### src/rtl/seq_match_pkg.sv
// Shared types and helpers for the sequence-match bank.
// Channel config struct is sized for the default symbol width and depth.
package seq_match_pkg;

    localparam int unsigned SEQ_SYM_W = 2;
    localparam int unsigned SEQ_DEPTH = 4;

    function automatic int unsigned len_width(input int unsigned depth);
        return $clog2(depth + 1);
    endfunction

    function automatic int unsigned idx_width(input int unsigned n);
        return (n > 1) ? $clog2(n) : 1;
    endfunction

    localparam int unsigned SEQ_LEN_W = len_width(SEQ_DEPTH);

    typedef struct packed {
        logic [SEQ_SYM_W*SEQ_DEPTH-1:0] pat;
        logic [SEQ_LEN_W-1:0]           len;
        logic                           overlap;
    } chan_cfg_t;

    function automatic int unsigned sat_inc(input int unsigned v, input int unsigned max);
        return (v >= max) ? max : v + 1;
    endfunction

endpackage

### src/rtl/seq_match_chan.sv
// One pattern channel: config, fill tracking, compare against the candidate
// history (incoming symbol plus shared history), match flop and saturating counter.
module seq_match_chan
    import seq_match_pkg::*;
#(
    parameter int unsigned SYM_W = SEQ_SYM_W,
    parameter int unsigned DEPTH = SEQ_DEPTH,
    parameter int unsigned CNT_W = 8
) (
    input  logic                       clk,
    input  logic                       rst,
    input  logic [SYM_W*(DEPTH-1)-1:0] hist,
    input  logic [SYM_W-1:0]           sym,
    input  logic                       sym_valid,
    input  logic                       cfg_we,
    input  chan_cfg_t                  cfg_wdata,
    input  logic                       clear_cnt,
    output logic                       match,
    output logic [CNT_W-1:0]           cnt
);

    localparam int unsigned LEN_W   = len_width(DEPTH);
    localparam int unsigned CNT_MAX = (2 ** CNT_W) - 1;

    chan_cfg_t              cfg;
    logic [LEN_W-1:0]       fill;
    logic [LEN_W-1:0]       fill_next;
    logic [LEN_W-1:0]       len_clamped;
    logic [SYM_W*DEPTH-1:0] cand;
    logic                   pat_eq;
    logic                   hit;

    assign cand = {hist, sym};

    always_comb begin
        fill_next   = LEN_W'(sat_inc(32'(fill), DEPTH));
        len_clamped = (cfg_wdata.len > LEN_W'(DEPTH)) ? LEN_W'(DEPTH) : cfg_wdata.len;
        pat_eq      = 1'b1;
        for (int k = 0; k < int'(DEPTH); k++) begin
            if ((k < int'(cfg.len)) &&
                (cand[k*SYM_W +: SYM_W] != cfg.pat[k*SYM_W +: SYM_W])) begin
                pat_eq = 1'b0;
            end
        end
        hit = sym_valid && (cfg.len != '0) && (fill_next >= cfg.len) && pat_eq;
    end

    always_ff @(posedge clk) begin
        if (!rst) begin
            cfg   <= '0;
            fill  <= '0;
            cnt   <= '0;
            match <= 1'b0;
        end else if (cfg_we) begin
            // A symbol arriving with the write is not credited to this channel.
            cfg.pat     <= cfg_wdata.pat;
            cfg.len     <= len_clamped;
            cfg.overlap <= cfg_wdata.overlap;
            fill        <= '0;
            cnt         <= '0;
            match       <= 1'b0;
        end else begin
            match <= hit;
            if (sym_valid) begin
                fill <= (hit && !cfg.overlap) ? '0 : fill_next;
            end
            if (clear_cnt) begin
                cnt <= '0;
            end else if (hit) begin
                cnt <= CNT_W'(sat_inc(32'(cnt), CNT_MAX));
            end
        end
    end

endmodule

### src/rtl/seq_match_bank.sv
// Multi-channel sequence recogniser: shared symbol history, config write
// decode, and one seq_match_chan per pattern channel.
module seq_match_bank
    import seq_match_pkg::*;
#(
    parameter int unsigned SYM_W   = SEQ_SYM_W,
    parameter int unsigned DEPTH   = SEQ_DEPTH,
    parameter int unsigned NUM_PAT = 2,
    parameter int unsigned CNT_W   = 8
) (
    input  logic                            clk,
    input  logic                            rst,
    input  logic [SYM_W-1:0]                sym_i,
    input  logic                            sym_valid_i,
    input  logic                            cfg_we_i,
    input  logic [idx_width(NUM_PAT)-1:0]   cfg_idx_i,
    input  logic [SYM_W*DEPTH-1:0]          cfg_pat_i,
    input  logic [len_width(DEPTH)-1:0]     cfg_len_i,
    input  logic                            cfg_overlap_i,
    input  logic                            clear_cnt_i,
    output logic [NUM_PAT-1:0]              match_o,
    output logic [NUM_PAT*CNT_W-1:0]        match_cnt_o
);

    localparam int unsigned IDX_W = idx_width(NUM_PAT);

    // The oldest slot only ever shifts out, so DEPTH-1 slots are stored;
    // the incoming symbol completes the candidate window.
    logic [SYM_W*(DEPTH-1)-1:0] hist;
    chan_cfg_t                  cfg_wdata;

    assign cfg_wdata = '{pat: cfg_pat_i, len: cfg_len_i, overlap: cfg_overlap_i};

    always_ff @(posedge clk) begin
        if (!rst) begin
            hist <= '0;
        end else if (sym_valid_i) begin
            for (int k = int'(DEPTH) - 2; k > 0; k--) begin
                hist[k*SYM_W +: SYM_W] <= hist[(k-1)*SYM_W +: SYM_W];
            end
            hist[0 +: SYM_W] <= sym_i;
        end
    end

    for (genvar p = 0; p < int'(NUM_PAT); p++) begin : g_chan
        logic we;
        assign we = cfg_we_i && (cfg_idx_i == IDX_W'(p));

        seq_match_chan #(
            .SYM_W (SYM_W),
            .DEPTH (DEPTH),
            .CNT_W (CNT_W)
        ) u_chan (
            .clk       (clk),
            .rst       (rst),
            .hist      (hist),
            .sym       (sym_i),
            .sym_valid (sym_valid_i),
            .cfg_we    (we),
            .cfg_wdata (cfg_wdata),
            .clear_cnt (clear_cnt_i),
            .match     (match_o[p]),
            .cnt       (match_cnt_o[p*CNT_W +: CNT_W])
        );
    end

endmodule
### config.mk
export PLATFORM = ihp-sg13g2
export DESIGN_NAME = seq_match_bank
export DESIGN_NICKNAME = d
export VERILOG_FILES = /design/src/rtl/seq_match_pkg.sv /design/src/rtl/seq_match_chan.sv /design/src/rtl/seq_match_bank.sv
export SDC_FILE = /design/constraint.sdc
export NUM_CORES = 1
export LEC_CHECK = 0
export BUFFER_PORTS_ARGS = -buffer_cell sg13g2_buf_4
export CAP_MARGIN = 10
export CORE_ASPECT_RATIO = 0.8
export CORE_MARGIN = 22
export CORE_UTILIZATION = 58
export CTS_CLUSTER_DIAMETER = 120
export DETAILED_ROUTE_END_ITERATION = 10
export PLACE_DENSITY = 0.94
export SLEW_MARGIN = 20
export SYNTH_ARGS = -nofsm -noshare
export SYNTH_HDL_FRONTEND = slang
export SYNTH_SLANG_ARGS = --single-unit
### constraint.sdc
create_clock -name clk -period 1.9 [get_ports clk]
set_clock_uncertainty 0.2 [all_clocks]
set_input_delay 0.38 -clock clk [delete_from_list [all_inputs] [get_ports clk]]
set_output_delay 0.38 -clock clk [all_outputs]
set_load 0.05 [all_outputs]
Word-level counts from Yosys, hierarchy flattened
Cells that the tools add are included.

Add/subtract/negate cells: 4. $lt $le $gt $ge: 15. Equality and inequality tests: 8. Mux-type cells: 15. Bitwise gates (word level): 2. Reductions and logical operators: 26.

Operators with widths (number): $logic_and A1 B1 Y1 (18); $add A8 B1 Y8 const B (2); $ge A8 B8 Y1 const B (2); $mux W8 (2); $ne A2 B2 Y1 (8); $mux W3 (5); $lt A1 B3 Y1 const A (4); $lt A2 B3 Y1 const A (4); $mux W1 (8); $add A3 B1 Y3 const B (2); $ge A3 B3 Y1 (2); $ge A3 B3 Y1 const B (2); $reduce_bool A3 Y1 (2); $reduce_or A3 Y1 (2); $reduce_or A2 Y1 (2); $gt A3 B3 Y1 const B (1); $logic_not A1 Y1 (2); $not A1 Y1 (2).

Bits in registers: 54.

Logic depth before layout (Yosys ltp)
Gate-level depths: netlist (run 1).

Depth after elaboration: 9. Gate-level depth with buffers: 8.

By module
A second synthesis (run 1) with hierarchy kept.

Cells, all modules: 322. Area, all modules: 5459.3 sq um.

Modules (own cells, without submodules): seq_match_chan (times used 2, cells each 150, area each 2476.5 sq um, sequential area each 1175.7 sq um); seq_match_bank (times used 1, cells each 22, area each 506.2 sq um, sequential area each 293.9 sq um).

Worst setup path before layout (run 1)
Ideal clock, no wire load.

Path type: in2reg. Start: input sym_i[1]. End: register g_chan[1].u_chan.cnt[6]. Setup time: 0.138 ns. Arrival time: 1.295 ns. Data required time: 1.562 ns. Slack: 0.267 ns. Cell stages on the path: 8. Path buffers: 1. Cells stage by stage: xnor2_1 > nand3_1 > a21o_1 > a221oi_1 > and2_2 > buf_8 > nand3_1 > a221oi_1.

Longest elaborated chain between the ends: 7.

Ends and longest elaborated chain: from (decl) (RTL line seq_match_bank.sv:13) `input logic [SYM_W-1:0] sym_i,`; $ne A2 B2 Y1 (RTL line seq_match_chan.sv:41) `(cand[k*SYM_W +: SYM_W] != cfg.pat[k*SYM_W +: SYM_W])) begin`; $logic_and A1 B1 Y1 (RTL line seq_match_chan.sv:40) `if ((k < int'(cfg.len)) &&`; $mux W1 (4 in series) (RTL line seq_match_chan.sv:40); $logic_and A1 B1 Y1 (RTL line seq_match_chan.sv:45) `hit = sym_valid && (cfg.len != '0) && (fill_next >= cfg.len) && pat_eq;`; to (signal assigned) (RTL line seq_match_chan.sv:70) `cnt <= CNT_W'(sat_inc(32'(cnt), CNT_MAX));`; to (decl) (RTL line seq_match_chan.sv:19) `output logic [CNT_W-1:0] cnt`.

No other way between the ends. A chain may end at the register's enable or synchronous reset.

Final worst setup path (run 1)
Start: register hist[3]. End: register g_chan[0].u_chan.cnt[3].

Longest elaborated chain between the ends: 5.

Ends and longest elaborated chain: from (decl) (RTL line seq_match_bank.sv:29) `logic [SYM_W*(DEPTH-1)-1:0] hist;`; from (signal, indexed assignment) (RTL line seq_match_bank.sv:39) `hist[k*SYM_W +: SYM_W] <= hist[(k-1)*SYM_W +: SYM_W];`; from (signal, indexed assignment) (RTL line seq_match_bank.sv:41) `hist[0 +: SYM_W] <= sym_i;`; $ne A2 B2 Y1 (RTL line seq_match_chan.sv:41); $logic_and A1 B1 Y1 (RTL line seq_match_chan.sv:40); $mux W1 (2 in series) (RTL line seq_match_chan.sv:40); $logic_and A1 B1 Y1 (RTL line seq_match_chan.sv:45); to (signal assigned) (RTL line seq_match_chan.sv:70); to (decl) (RTL line seq_match_chan.sv:19).

No other way between the ends.

==> flow_metrics.py, run 1 <==
metrics = {
    "cells_and_area": {
        "diodes": 0,
        "drive_above_1_share_pct": 12.9,
        "fin_nets": 408,
        "fin_cells": 388,
        "multi_input_area_um2": 2290,
        "area_delta_synth_final_pct": 20.6,
        "fillers": 427,
        "seqCellArea_um2": 2650,
        "finalInstanceArea_um2": 6180,
    },
    "route": {
        "wl_metal2_um": 4620,
        "drtPass1Iterations": 4,
        "avgViaCountPerCell": 5.44,
        "top_layer": "Metal4",
        "drtAntennaViolNets": 0,
        "drcViolationCount": 0,
        "metal4_length_um": 76,
        "drtIter0Drc": 84,
        "drt_wl_total_um": 8360,
        "wl_per_cell_um": 21.5,
        "vias": 2111,
        "wl_metal3_um": 3670,
    },
    "cts": {
        "postCtsSetupRepairBufs": 0,
        "cts_root_buf": "buf_4",
        "cts-htree-levels": 3,
        "cts.sinks": 54,
        "clk_pin_slew_worst_paths_ps": 50,
        "ctsLongestPathBuffers": 2,
        "clock_latency_ps": 230,
        "cts_hold_buffers": 0,
        "cts_tree": "done",
        "cts-buffers-inserted": 9,
        "postCtsResizedCells": 0,
    },
    "min_path": {
        "min_path_cells": 2,
        "hp-start": "rst",
        "min_path_type": "in -> reg",
    },
    "floorplan": {
        "die_area_um2": 19100,
        "die_h_um": 128,
        "tap-cell-count": 0,
        "io_pins": 38,
        "num_rows": 22,
        "initial_core_util_pct": 58.9,
        "core_area_um2": 8700,
        "fp.dieW_um": 149,
    },
    "logic_synthesis": {
        "syn_inst": 286,
        "yosys-top-cells-area": "dfrbpq_1 52%, mux2_1 8.8%, and2_1 6.5%",
        "yosysUniqueCellTypes": 27,
        "ys_warn_count": 1,
        "ys_seq_elements": 54,
        "ys_top_cells_by_count": "54 x dfrbpq_1, 37 x and2_1, 25 x mux2_1",
        "syn-mean-instance-area_um2": 17.9,
        "ys.flop_type": "dfrbpq_1",
        "ys_seq_area_share_pct": 51.6,
        "synth_most_common_cell": "dfrbpq_1",
        "yosysTopAreaCellShare_pct": 51.6,
        "syn-cell-area_um2": 5130,
        "yosys.area.top_type": "dfrbpq_1",
    },
    "global_routing": {
        "grt_pass1_wl_um": 13700,
        "grt_pass1_vias": 2234,
        "grt_overflow": 0,
        "antenna_found_initial": 0,
        "track_usage_pct": 6.36,
        "grt_start_max_net_pins": 9,
    },
    "sta": {
        "rsz0062_at_grt": "no",
        "fin_ws_ps": 142,
        "setup_viol": 0,
        "whs_ps": 127,
        "slew_headroom_pct": 91.4,
        "max_freq_ghz": 0.569,
        "fin_setup_tns_ps": 0,
        "drv_fanout": 0,
        "drv_slew": 0,
        "finalCriticalPeriod_ps": 1760,
        "period_share_pct": 92.5,
        "hold_viol": 0,
        "worstMarginPinSlew_ps": 215,
    },
    "critical_path": {
        "path_buf_inv": 1,
        "worst-r2r-cell-count": 8,
        "crit_path_end_kind": "register",
        "cpPeakStageDelay_ps": 250,
        "arrival_ps": 1650,
        "path_max_fanout": 8,
        "startpoint": "hist[3]",
        "cp_top_family": "simple AND/OR/NAND/NOR gates",
        "path_cells": "xor2_1 > nor2_1 > nand3_1 > a221oi_1 > and3_1 > buf_2 > nand3_1 > a221oi_1",
        "cp.depth": 8,
        "rr_startpoint": "hist[3]",
        "cp.required_ps": 1790,
        "worst_path_max_delay_cell": "and3_1",
        "path_class": "reg -> reg",
        "startpoint_type": "register",
    },
    "run_status": {
        "outcome": "complete, no violations",
    },
    "power": {
        "vdd_ir_drop_max_v": 0.00296,
        "pwr_density_cell_nw_per_um2": 349,
        "p_leak_nw": 186,
    },
    "place": {
        "dp.cells": 377,
        "place_congestion": 0.494,
        "post-place-ws_ps": 104,
        "portBuffers": 37,
        "place_hpwl_um": 6790,
        "placed_area_um2": 6040,
    },
    "flow_run": {
        "cap_violations": 0,
    },
}
[state kept, by name, summed over array words and instances, names as in the netlist]
name,cells
hist,6
g_chan.u_chan.cfg,24
g_chan.u_chan.fill,6
g_chan.u_chan.match,2
g_chan.u_chan.cnt,16
[per-stage QoR]
step / power, mW / utilization [%]
CTS: 2.16 / 71.0
finish: 2.15 / 71.0
global placement: 1.76 / 69.4
detailed placement: 1.77 / 69.4
floorplan: 1.71 / -
global route: 2.22 / 71.0
[worst register-to-register path: stages (launching register included)]
cell,delay (ps)
dfrbpq_1,230
xor2_1,120
nor2_1,120
nand3_1,100
a221oi_1,200
and3_1,250
buf_2,140
nand3_1,100
a221oi_1,170
[path summary, 6_finish.rpt]
kind | slack [ps] | endpoint
worst max register to register | 140 | g_chan[0].u_chan.cnt[3]
worst min-delay path | 130 | g_chan[1].u_chan.match
worst min register to register | 130 | g_chan[0].u_chan.cnt[0]
worst max-delay path | 140 | g_chan[0].u_chan.cnt[3]
[power breakdown]
part	total [mW]	switching, mW	internal (mW)
Combinational	0.155	0.0723	0.0826
Sequential	1.59	0.0204	1.57
Clock	0.408	0.230	0.178
[cell type report]
| type | count | share of cell area [%] |
|---|---|---|
| multi-input combinational | 206 | 37.1 |
| clock inverter | 2 | 0.176 |
| inverter | 11 | 0.969 |
| tie | 54 | 6.34 |
| sequential | 54 | 42.8 |
| clock buffer | 9 | 2.11 |
| timing repair buffer | 52 | 10.5 |
[layout by cell type (no fill, tap or decap)]
cell type / synthesis / routed
buf_1: 12 / 14
dfrbpq_1: 54 / 54
tiehi: 1 / 54
xnor2_1: 10 / 10
a221oi_1: 6 / 6
nor3_1: 12 / 12
and4_1: 6 / 6
inv_1: 11 / 13
nand3b_1: 1 / 1
nor2_1: 14 / 14
xor2_1: 7 / 7
a21oi_1: 18 / 18
a21o_1: 7 / 7
mux2_1: 25 / 25
and2_2: 1 / 1
nand2_1: 14 / 14
nand3_1: 11 / 11
nor2b_1: 6 / 6
buf_4: 0 / 46
and3_1: 7 / 7
nand4_1: 7 / 7
o21ai_1: 8 / 8
mux2_2: 2 / 2
or2_1: 2 / 2
buf_2: 1 / 1
and2_1: 37 / 37
nand2b_1: 5 / 5
[routing by layer]
| metal | track usage (%) | vias to the layer above |
|---|---|---|
| Metal1 | - | 1177 |
| Metal2 | 16.7 | 911 |
| Metal3 | 9.69 | 23 |
| Metal4 | 0.0250 | 0 |
| Metal5 | 0 | - |
[cell families (layout without fill, tap and decap cells)]
| family | after synthesis | after routing | share of synthesized area (%) |
|---|---|---|---|
| DFF | 54 | 54 | 51.6 |
| and+or+nand+nor | 123 | 123 | 22.3 |
| other | 1 | 54 | 0.142 |
| buffers and inverters | 25 | 74 | 3.50 |
| xor gates and xnor gates | 17 | 17 | 4.81 |
| muxes | 27 | 27 | 9.63 |
| AOI/OAI and AO/OA | 39 | 39 | 8.04 |
(Power assumes the default switching activity.)
==> inputs of run 2 (changes only) <==
Settings changed: ABC_AREA set to 1.
==> run 2 against run 1 <==
  * Die area up 0.31%
  * Wire length is 11% higher
  * Flip-flop and latch count unchanged
  * Non-clock buffer count increased by 1
  * Synthesized cell count grew 26%
  * Clock power is essentially flat
  * Combinational power is 6% higher
==> flow_metrics.py, run 2 <==
metrics = {
    "global_routing": {
        "grt_start_max_net_pins": 9,
        "grt_pass1_vias": 2532,
        "grt_pass1_wl_um": 15300,
        "track_usage_pct": 7.05,
        "grt_overflow": 0,
        "antenna_found_initial": 0,
    },
    "cts": {
        "cts_root_buf": "buf_4",
        "clock_latency_ps": 230,
        "postCtsSetupRepairBufs": 0,
        "cts.sinks": 54,
        "cts_hold_buffers": 0,
        "cts_tree": "done",
        "ctsLongestPathBuffers": 2,
        "postCtsResizedCells": 0,
        "clk_pin_slew_worst_paths_ps": 50,
        "cts-buffers-inserted": 9,
        "cts-htree-levels": 3,
    },
    "sta": {
        "slew_headroom_pct": 88.8,
        "drv_slew": 0,
        "rsz0062_at_grt": "no",
        "finalCriticalPeriod_ps": 1530,
        "period_share_pct": 80.4,
        "hold_viol": 0,
        "worstMarginPinSlew_ps": 280,
        "fin_setup_tns_ps": 0,
        "max_freq_ghz": 0.655,
        "setup_viol": 0,
        "drv_fanout": 0,
    },
    "route": {
        "wl_per_cell_um": 20.0,
        "avgViaCountPerCell": 5.38,
        "drtIter0Drc": 172,
        "drcViolationCount": 0,
        "drtAntennaViolNets": 0,
        "metal4_length_um": 270,
        "drt_wl_total_um": 9290,
        "wl_metal3_um": 3650,
        "drtPass1Iterations": 4,
        "vias": 2504,
        "wl_metal2_um": 5370,
    },
    "critical_path": {
        "crit_top_cell": "nand2_1",
        "cpPeakStageDelay_ps": 270,
        "path_cells": "nor2_1 > nand2_1 > nand2_1 > nor2_1 > nand2_1 > nor2b_1 > nand3_1 > inv_4 > nand3_1 > a21oi_1",
        "startpoint_type": "register",
        "worst-r2r-cell-count": 10,
        "path_buf_inv": 1,
        "r2r_end": "g_chan[1].u_chan.cnt[6]",
        "r2r_slack_ps": 370,
        "crit_path_end_kind": "register",
        "worst_path_max_delay_cell": "nand3_1",
        "path_max_fanout": 8,
        "rr_startpoint": "g_chan[1].u_chan.cfg[2]",
        "arrival_ps": 1440,
        "path_class": "reg -> reg",
        "cp.required_ps": 1810,
        "cp_top_family": "simple AND/OR/NAND/NOR gates",
    },
    "cells_and_area": {
        "fin_nets": 485,
        "mostFrequentLayoutCells": "73 x nand2_1, 54 x dfrbpq_1, 54 x tiehi, 51 x inv_1, 48 x a21oi_1",
        "finalInstanceArea_um2": 6220,
        "fin_cells": 465,
        "diodes": 0,
        "largest_register_ffs": 24,
        "drive_above_1_share_pct": 12.0,
        "area_delta_synth_final_pct": 20.9,
        "largest-register": "g_chan.u_chan.cfg",
        "final_common_cell": "nand2_1",
        "top_regs": "g_chan.u_chan.cfg (24), g_chan.u_chan.cnt (16)",
    },
    "logic_synthesis": {
        "yosysUniqueCellTypes": 26,
        "syn-mean-instance-area_um2": 14.3,
        "syn_inst": 360,
        "ys_seq_area_share_pct": 51.4,
        "synth_most_common_cell": "nand2_1",
        "yosys-top-cells-area": "dfrbpq_1 51%, nand2_1 10%, a21oi_1 8.5%",
        "ys.flop_type": "dfrbpq_1",
        "yosys.area.top_type": "dfrbpq_1",
        "yosysTopAreaCellShare_pct": 51.4,
        "ys_warn_count": 1,
        "ys_seq_elements": 54,
        "syn-cell-area_um2": 5150,
        "ys_top_cells_by_count": "73 x nand2_1, 54 x dfrbpq_1, 49 x inv_1",
    },
    "floorplan": {
        "core_area_um2": 8740,
        "initial_core_util_pct": 58.9,
        "tap-cell-count": 0,
        "io_pins": 38,
        "die_h_um": 128,
        "die_area_um2": 19200,
        "fp.dieW_um": 149,
        "num_rows": 22,
    },
    "power": {
        "power.switching_uw": 353,
        "combinationalPowerShare_pct": 7.5,
        "total_power_mw": 2.18,
        "pwr_density_cell_nw_per_um2": 349,
        "seq_power_share_pct": 73.7,
        "p_leak_nw": 192,
        "vdd_ir_drop_max_v": 0.00388,
        "clkPwrFrac_pct": 18.8,
        "p_int_mw": 1.82,
        "p_sw_share_pct": 16.2,
    },
    "min_path": {
        "min_to": "g_chan[1].u_chan.cfg[7]",
        "hp-start": "g_chan[1].u_chan.cfg[7]",
        "min_path_type": "reg -> reg",
        "min_path_cells": 2,
    },
    "flow_run": {
        "cap_violations": 0,
    },
    "place": {
        "place_hpwl_um": 7430,
        "placed_area_um2": 6080,
        "dp.cells": 454,
        "place_congestion": 0.496,
        "portBuffers": 37,
    },
    "run_status": {
        "outcome": "complete, no violations",
    },
}
[run 2: per-stage QoR]
step | setup slack (ps) | hold WS (ps) | util (%)
final | 373 | 106 | 71.2
after global routing | 232 | 89.1 | 71.2
after CTS | 383 | 100 | 71.2
after detailed placement | 153 | 91.4 | 69.6
after global placement | 224 | 88.2 | 69.6
after floorplan | 437 | 69.9 | -
[run 2: final cells by class]
cell class | count | area [um2]
inverters | 52 | 292
clock buffers | 9 | 131
fillers | 401 | 2520
clock inverters | 2 | 10.9
multi-input cells | 241 | 2100
repair buffers | 53 | 653
tie cells | 54 | 392
flip-flops and latches | 54 | 2650
[run 2: logic make-up (layout without fill, tap and decap cells)]
kind of cell              after synthesis  in the layout  synth area share (%)
and+or+nand+nor                       135            135                  20.6
AOI/OAI and AO/OA                      92             92                  16.2
buffers and inverters                  64            116                  7.72
DFF                                    54             54                  51.4
xor gates and xnor gates               14             14                  3.95
other                                   1             54                 0.141
[run 2: tightest hold or removal path: cells and delay by family (launching register included)]
family,cells,cell delay (ps)
flops,1,190
compound gates,1,50
buf+inv,1,40
[run 2: worst max path at each step]
stage	depth (start not counted)	start	endpoint
5_1_grt	8	g_chan[0].u_chan.cnt[0]	g_chan[0].u_chan.cnt[4]
6_report	10	g_chan[1].u_chan.cfg[2]	g_chan[1].u_chan.cnt[6]
4_1_cts	10	g_chan[1].u_chan.cfg[2]	g_chan[1].u_chan.cnt[6]
3_5_place_dp	11	sym_valid_i	g_chan[1].u_chan.cnt[0]
3_3_place_gp	11	sym_i[0]	g_chan[1].u_chan.cnt[6]
2_1_floorplan	8	g_chan[0].u_chan.cnt[0]	g_chan[0].u_chan.cnt[0]
[run 2: metal layers]
layer   track usage, %  vias to the layer above  share of wire (%)
Metal4           0.175                        0                2.9
Metal2            19.1                     1087                 58
Metal5               0                        -                  0
Metal1               -                     1344                  -
Metal3            10.1                       73                 39
[run 2: power by group through the flow]
stage / Sequential, mW / Combinational [mW] / Clock (mW)
floorplan: 1.62 / 0.103 / 0
global route: 1.60 / 0.185 / 0.457
finish: 1.60 / 0.164 / 0.409
CTS: 1.60 / 0.160 / 0.420
detailed placement: 1.62 / 0.159 / 0
global placement: 1.62 / 0.153 / 0
==> inputs of run 3 (changes only) <==
Settings changed: ABC_AREA 1 to 0, CORE_UTILIZATION 58 to 52, PLACE_DENSITY 0.94 to 0.89.
Clock period 1.9 ns to 1.4 ns, I/O delays scaled along.
==> run 3 against run 2 <==
  * The flow now finishes with violations (negative setup slack)
  * Worst setup slack got worse by 580 ps
  * Wire length up 14%
  * Via count increased by 0.84%
  * Critical path depth is the same
  * Global-route usage is 0.29 points lower
  * Cell count is 0.86% lower
  * Power is 40% higher
  * Flip-flop and latch count unchanged
  * Register-to-register slack lost 580 ps
  * Highest routed layer is now Metal5
  * Maximum frequency is 4.9% lower
==> flow_metrics.py, run 3 (synthesis gave the netlist of run 1 again) <==
metrics = {
    "cells_and_area": {
        "fin_nets": 476,
        "mostFrequentLayoutCells": "70 x buf_1, 54 x tiehi, 48 x dfrbpq_1, 47 x buf_4, 36 x and2_1",
        "largest-register": "g_chan.u_chan.cfg",
        "final_common_cell": "buf_1",
        "drive_above_1_share_pct": 19.5,
        "largest_register_ffs": 24,
        "area_delta_synth_final_pct": 36.6,
        "top_regs": "g_chan.u_chan.cfg (24), g_chan.u_chan.cnt (16)",
        "diodes": 0,
    },
    "power": {
        "power.switching_uw": 487,
        "total_power_mw": 3.04,
        "p_leak_nw": 220,
        "p_sw_share_pct": 16.0,
        "combinationalPowerShare_pct": 8.9,
        "p_int_mw": 2.56,
        "pwr_density_cell_nw_per_um2": 435,
        "vdd_ir_drop_max_v": 0.00927,
        "seq_power_share_pct": 70.8,
        "clkPwrFrac_pct": 20.3,
    },
    "floorplan": {
        "die_area_um2": 20600,
        "tap-cell-count": 0,
        "io_pins": 38,
        "initial_core_util_pct": 53.2,
        "num_rows": 23,
        "fp.dieW_um": 155,
        "core_area_um2": 9640,
        "die_h_um": 133,
    },
    "cts": {
        "clock_latency_ps": 230,
        "clk_pin_slew_worst_paths_ps": 60,
        "cts-htree-levels": 3,
        "cts-buffers-inserted": 9,
        "cts_root_buf": "buf_4",
        "cts.sinks": 54,
        "cts_tree": "done",
        "ctsLongestPathBuffers": 2,
    },
    "run_status": {
        "outcome": "finished, violations left",
        "violations": "negative setup slack",
    },
    "sta": {
        "fin_ws_ps": -205,
        "finalCriticalPeriod_ps": 1610,
        "worstMarginPinSlew_ps": 236,
        "rsz0062_at_grt": "yes",
        "drv_fanout": 0,
        "drv_slew": 0,
        "slew_headroom_pct": 90.6,
        "hold_viol": 0,
        "setup_viol": 24,
        "max_freq_ghz": 0.623,
        "period_share_pct": 115,
    },
    "route": {
        "drtAntennaViolNets": 0,
        "drcViolationCount": 0,
        "drtIter0Drc": 173,
        "avgViaCountPerCell": 5.48,
        "wl_metal2_um": 5960,
        "drtPass1Iterations": 4,
        "wl_per_cell_um": 23.0,
        "drt_wl_total_um": 10600,
        "metal4_length_um": 535,
        "vias": 2525,
        "wl_metal3_um": 4100,
    },
    "place": {
        "post-place-ws_ps": -265,
        "place_congestion": 0.491,
        "portBuffers": 37,
        "place_hpwl_um": 7880,
    },
    "global_routing": {
        "antenna_found_initial": 0,
        "grt_start_max_net_pins": 9,
        "grt_pass1_vias": 2484,
        "track_usage_pct": 6.75,
        "grt_pass1_wl_um": 15700,
        "grt_overflow": 0,
    },
    "critical_path": {
        "r2r_slack_ps": -210,
        "arrival_ps": 1520,
        "rr_startpoint": "g_chan[0].u_chan.cfg[10]",
        "crit_path_end_kind": "register",
        "r2r_end": "g_chan[0].u_chan.cnt[4]",
        "cp.required_ps": 1310,
        "path_class": "reg -> reg",
        "path_cells": "xor2_1 > nor3_2 > nand3_1 > a221oi_1 > and3_2 > buf_8 > buf_2 > buf_8 > a21oi_2 > nor3_2",
        "worst_path_max_delay_cell": "and3_2",
        "path_buf_inv": 3,
        "worst-r2r-cell-count": 10,
        "startpoint_type": "register",
        "path_max_fanout": 4,
        "cp_top_family": "simple AND/OR/NAND/NOR gates",
        "cpPeakStageDelay_ps": 220,
    },
    "min_path": {
        "min_to": "g_chan[1].u_chan.match",
        "min_path_cells": 2,
        "min_path_type": "in -> reg",
        "hp-start": "rst",
    },
    "flow_run": {
        "cap_violations": 0,
    },
}
-- run 3: cell types whose count changed in the layout (fill, tap and decap cells not counted), sizes merged, moves of 7 or more --
cell   previous run  this run
buf              62       133
and2              1        38
mux2              0        27
o21ai            44         8
nor3              3        12
nor2             34        14
inv              54        13
a21oi            48        18
a21o              0         7
nand2            76        14
-- run 3: worst max path at each step --
stage                             startpoint                       to  slack, ps  cells after the start
finish              g_chan[0].u_chan.cfg[10]  g_chan[0].u_chan.cnt[4]       -210                     10
global route        g_chan[0].u_chan.fill[1]  g_chan[0].u_chan.cnt[3]       -340                      8
CTS                                  hist[3]  g_chan[1].u_chan.cnt[6]       -160                      8
detailed placement                  sym_i[0]  g_chan[1].u_chan.cnt[3]       -260                      9
global placement                    sym_i[1]  g_chan[1].u_chan.cnt[2]       -190                      9
floorplan                            hist[1]  g_chan[1].u_chan.cnt[6]       -150                      8
-- run 3: worst register-to-register path, stage delays in order (launching register included) --
cell and delay (ps):
dfrbpq_2 200, xor2_1 120, nor3_2 90, nand3_1 110
a221oi_1 180, and3_2 220, buf_8 90, buf_2 70
buf_8 70, a21oi_2 50, nor3_2 80
-- run 3: cell type report --
type | instances | area [um2]
flip-flops and latches | 54 | 2660
fillers | 408 | 2640
multi-input cells | 206 | 2390
repair buffers | 120 | 1330
tie cells | 54 | 392
clock buffers | 14 | 167
inverters | 11 | 59.9
clock inverters | 2 | 10.9
-- run 3: per-layer routing --
layer   GRT usage (%)  up-vias  share of wire (%)
Metal5              0        -               0.23
Metal3           9.23      104                 39
Metal1              -     1327                  -
Metal4              0        5                5.0
Metal2           19.0     1089                 56
-- run 3: through the flow --
step	hold WS, ps	utilization (%)	instance area [um2]	std cells	setup TNS [ps]
finish	46.4	72.6	7000	461	-3110
CTS	1.19	71.0	6840	456	-2210
detailed placement	105	67.5	6510	433	-3210
global route	21.7	72.6	7000	461	-5370
floorplan	90.0	-	5530	339	-635
global placement	104	67.5	6510	433	-2150
-- run 3: timing repair --
action | CTS | global route
hold buffers | 0 | 1
pin swaps | 18 | 12
cloned | 0 | 0
setup buffers | 9 | 4
gates resized for setup | 19 | 16
endpoints found under the hold margin | 0 | 1
endpoints found under the setup margin | 24 | 24
-- run 3: power by group through the flow --
stage / logic [mW] / clock network [mW] / registers (mW)
after global placement: 0.239 / 0 / 2.18
after global routing: 0.294 / 0.689 / 2.15
final: 0.272 / 0.617 / 2.15
after detailed placement: 0.249 / 0 / 2.18
after floorplan: 0.145 / 0 / 2.18
after CTS: 0.257 / 0.634 / 2.15
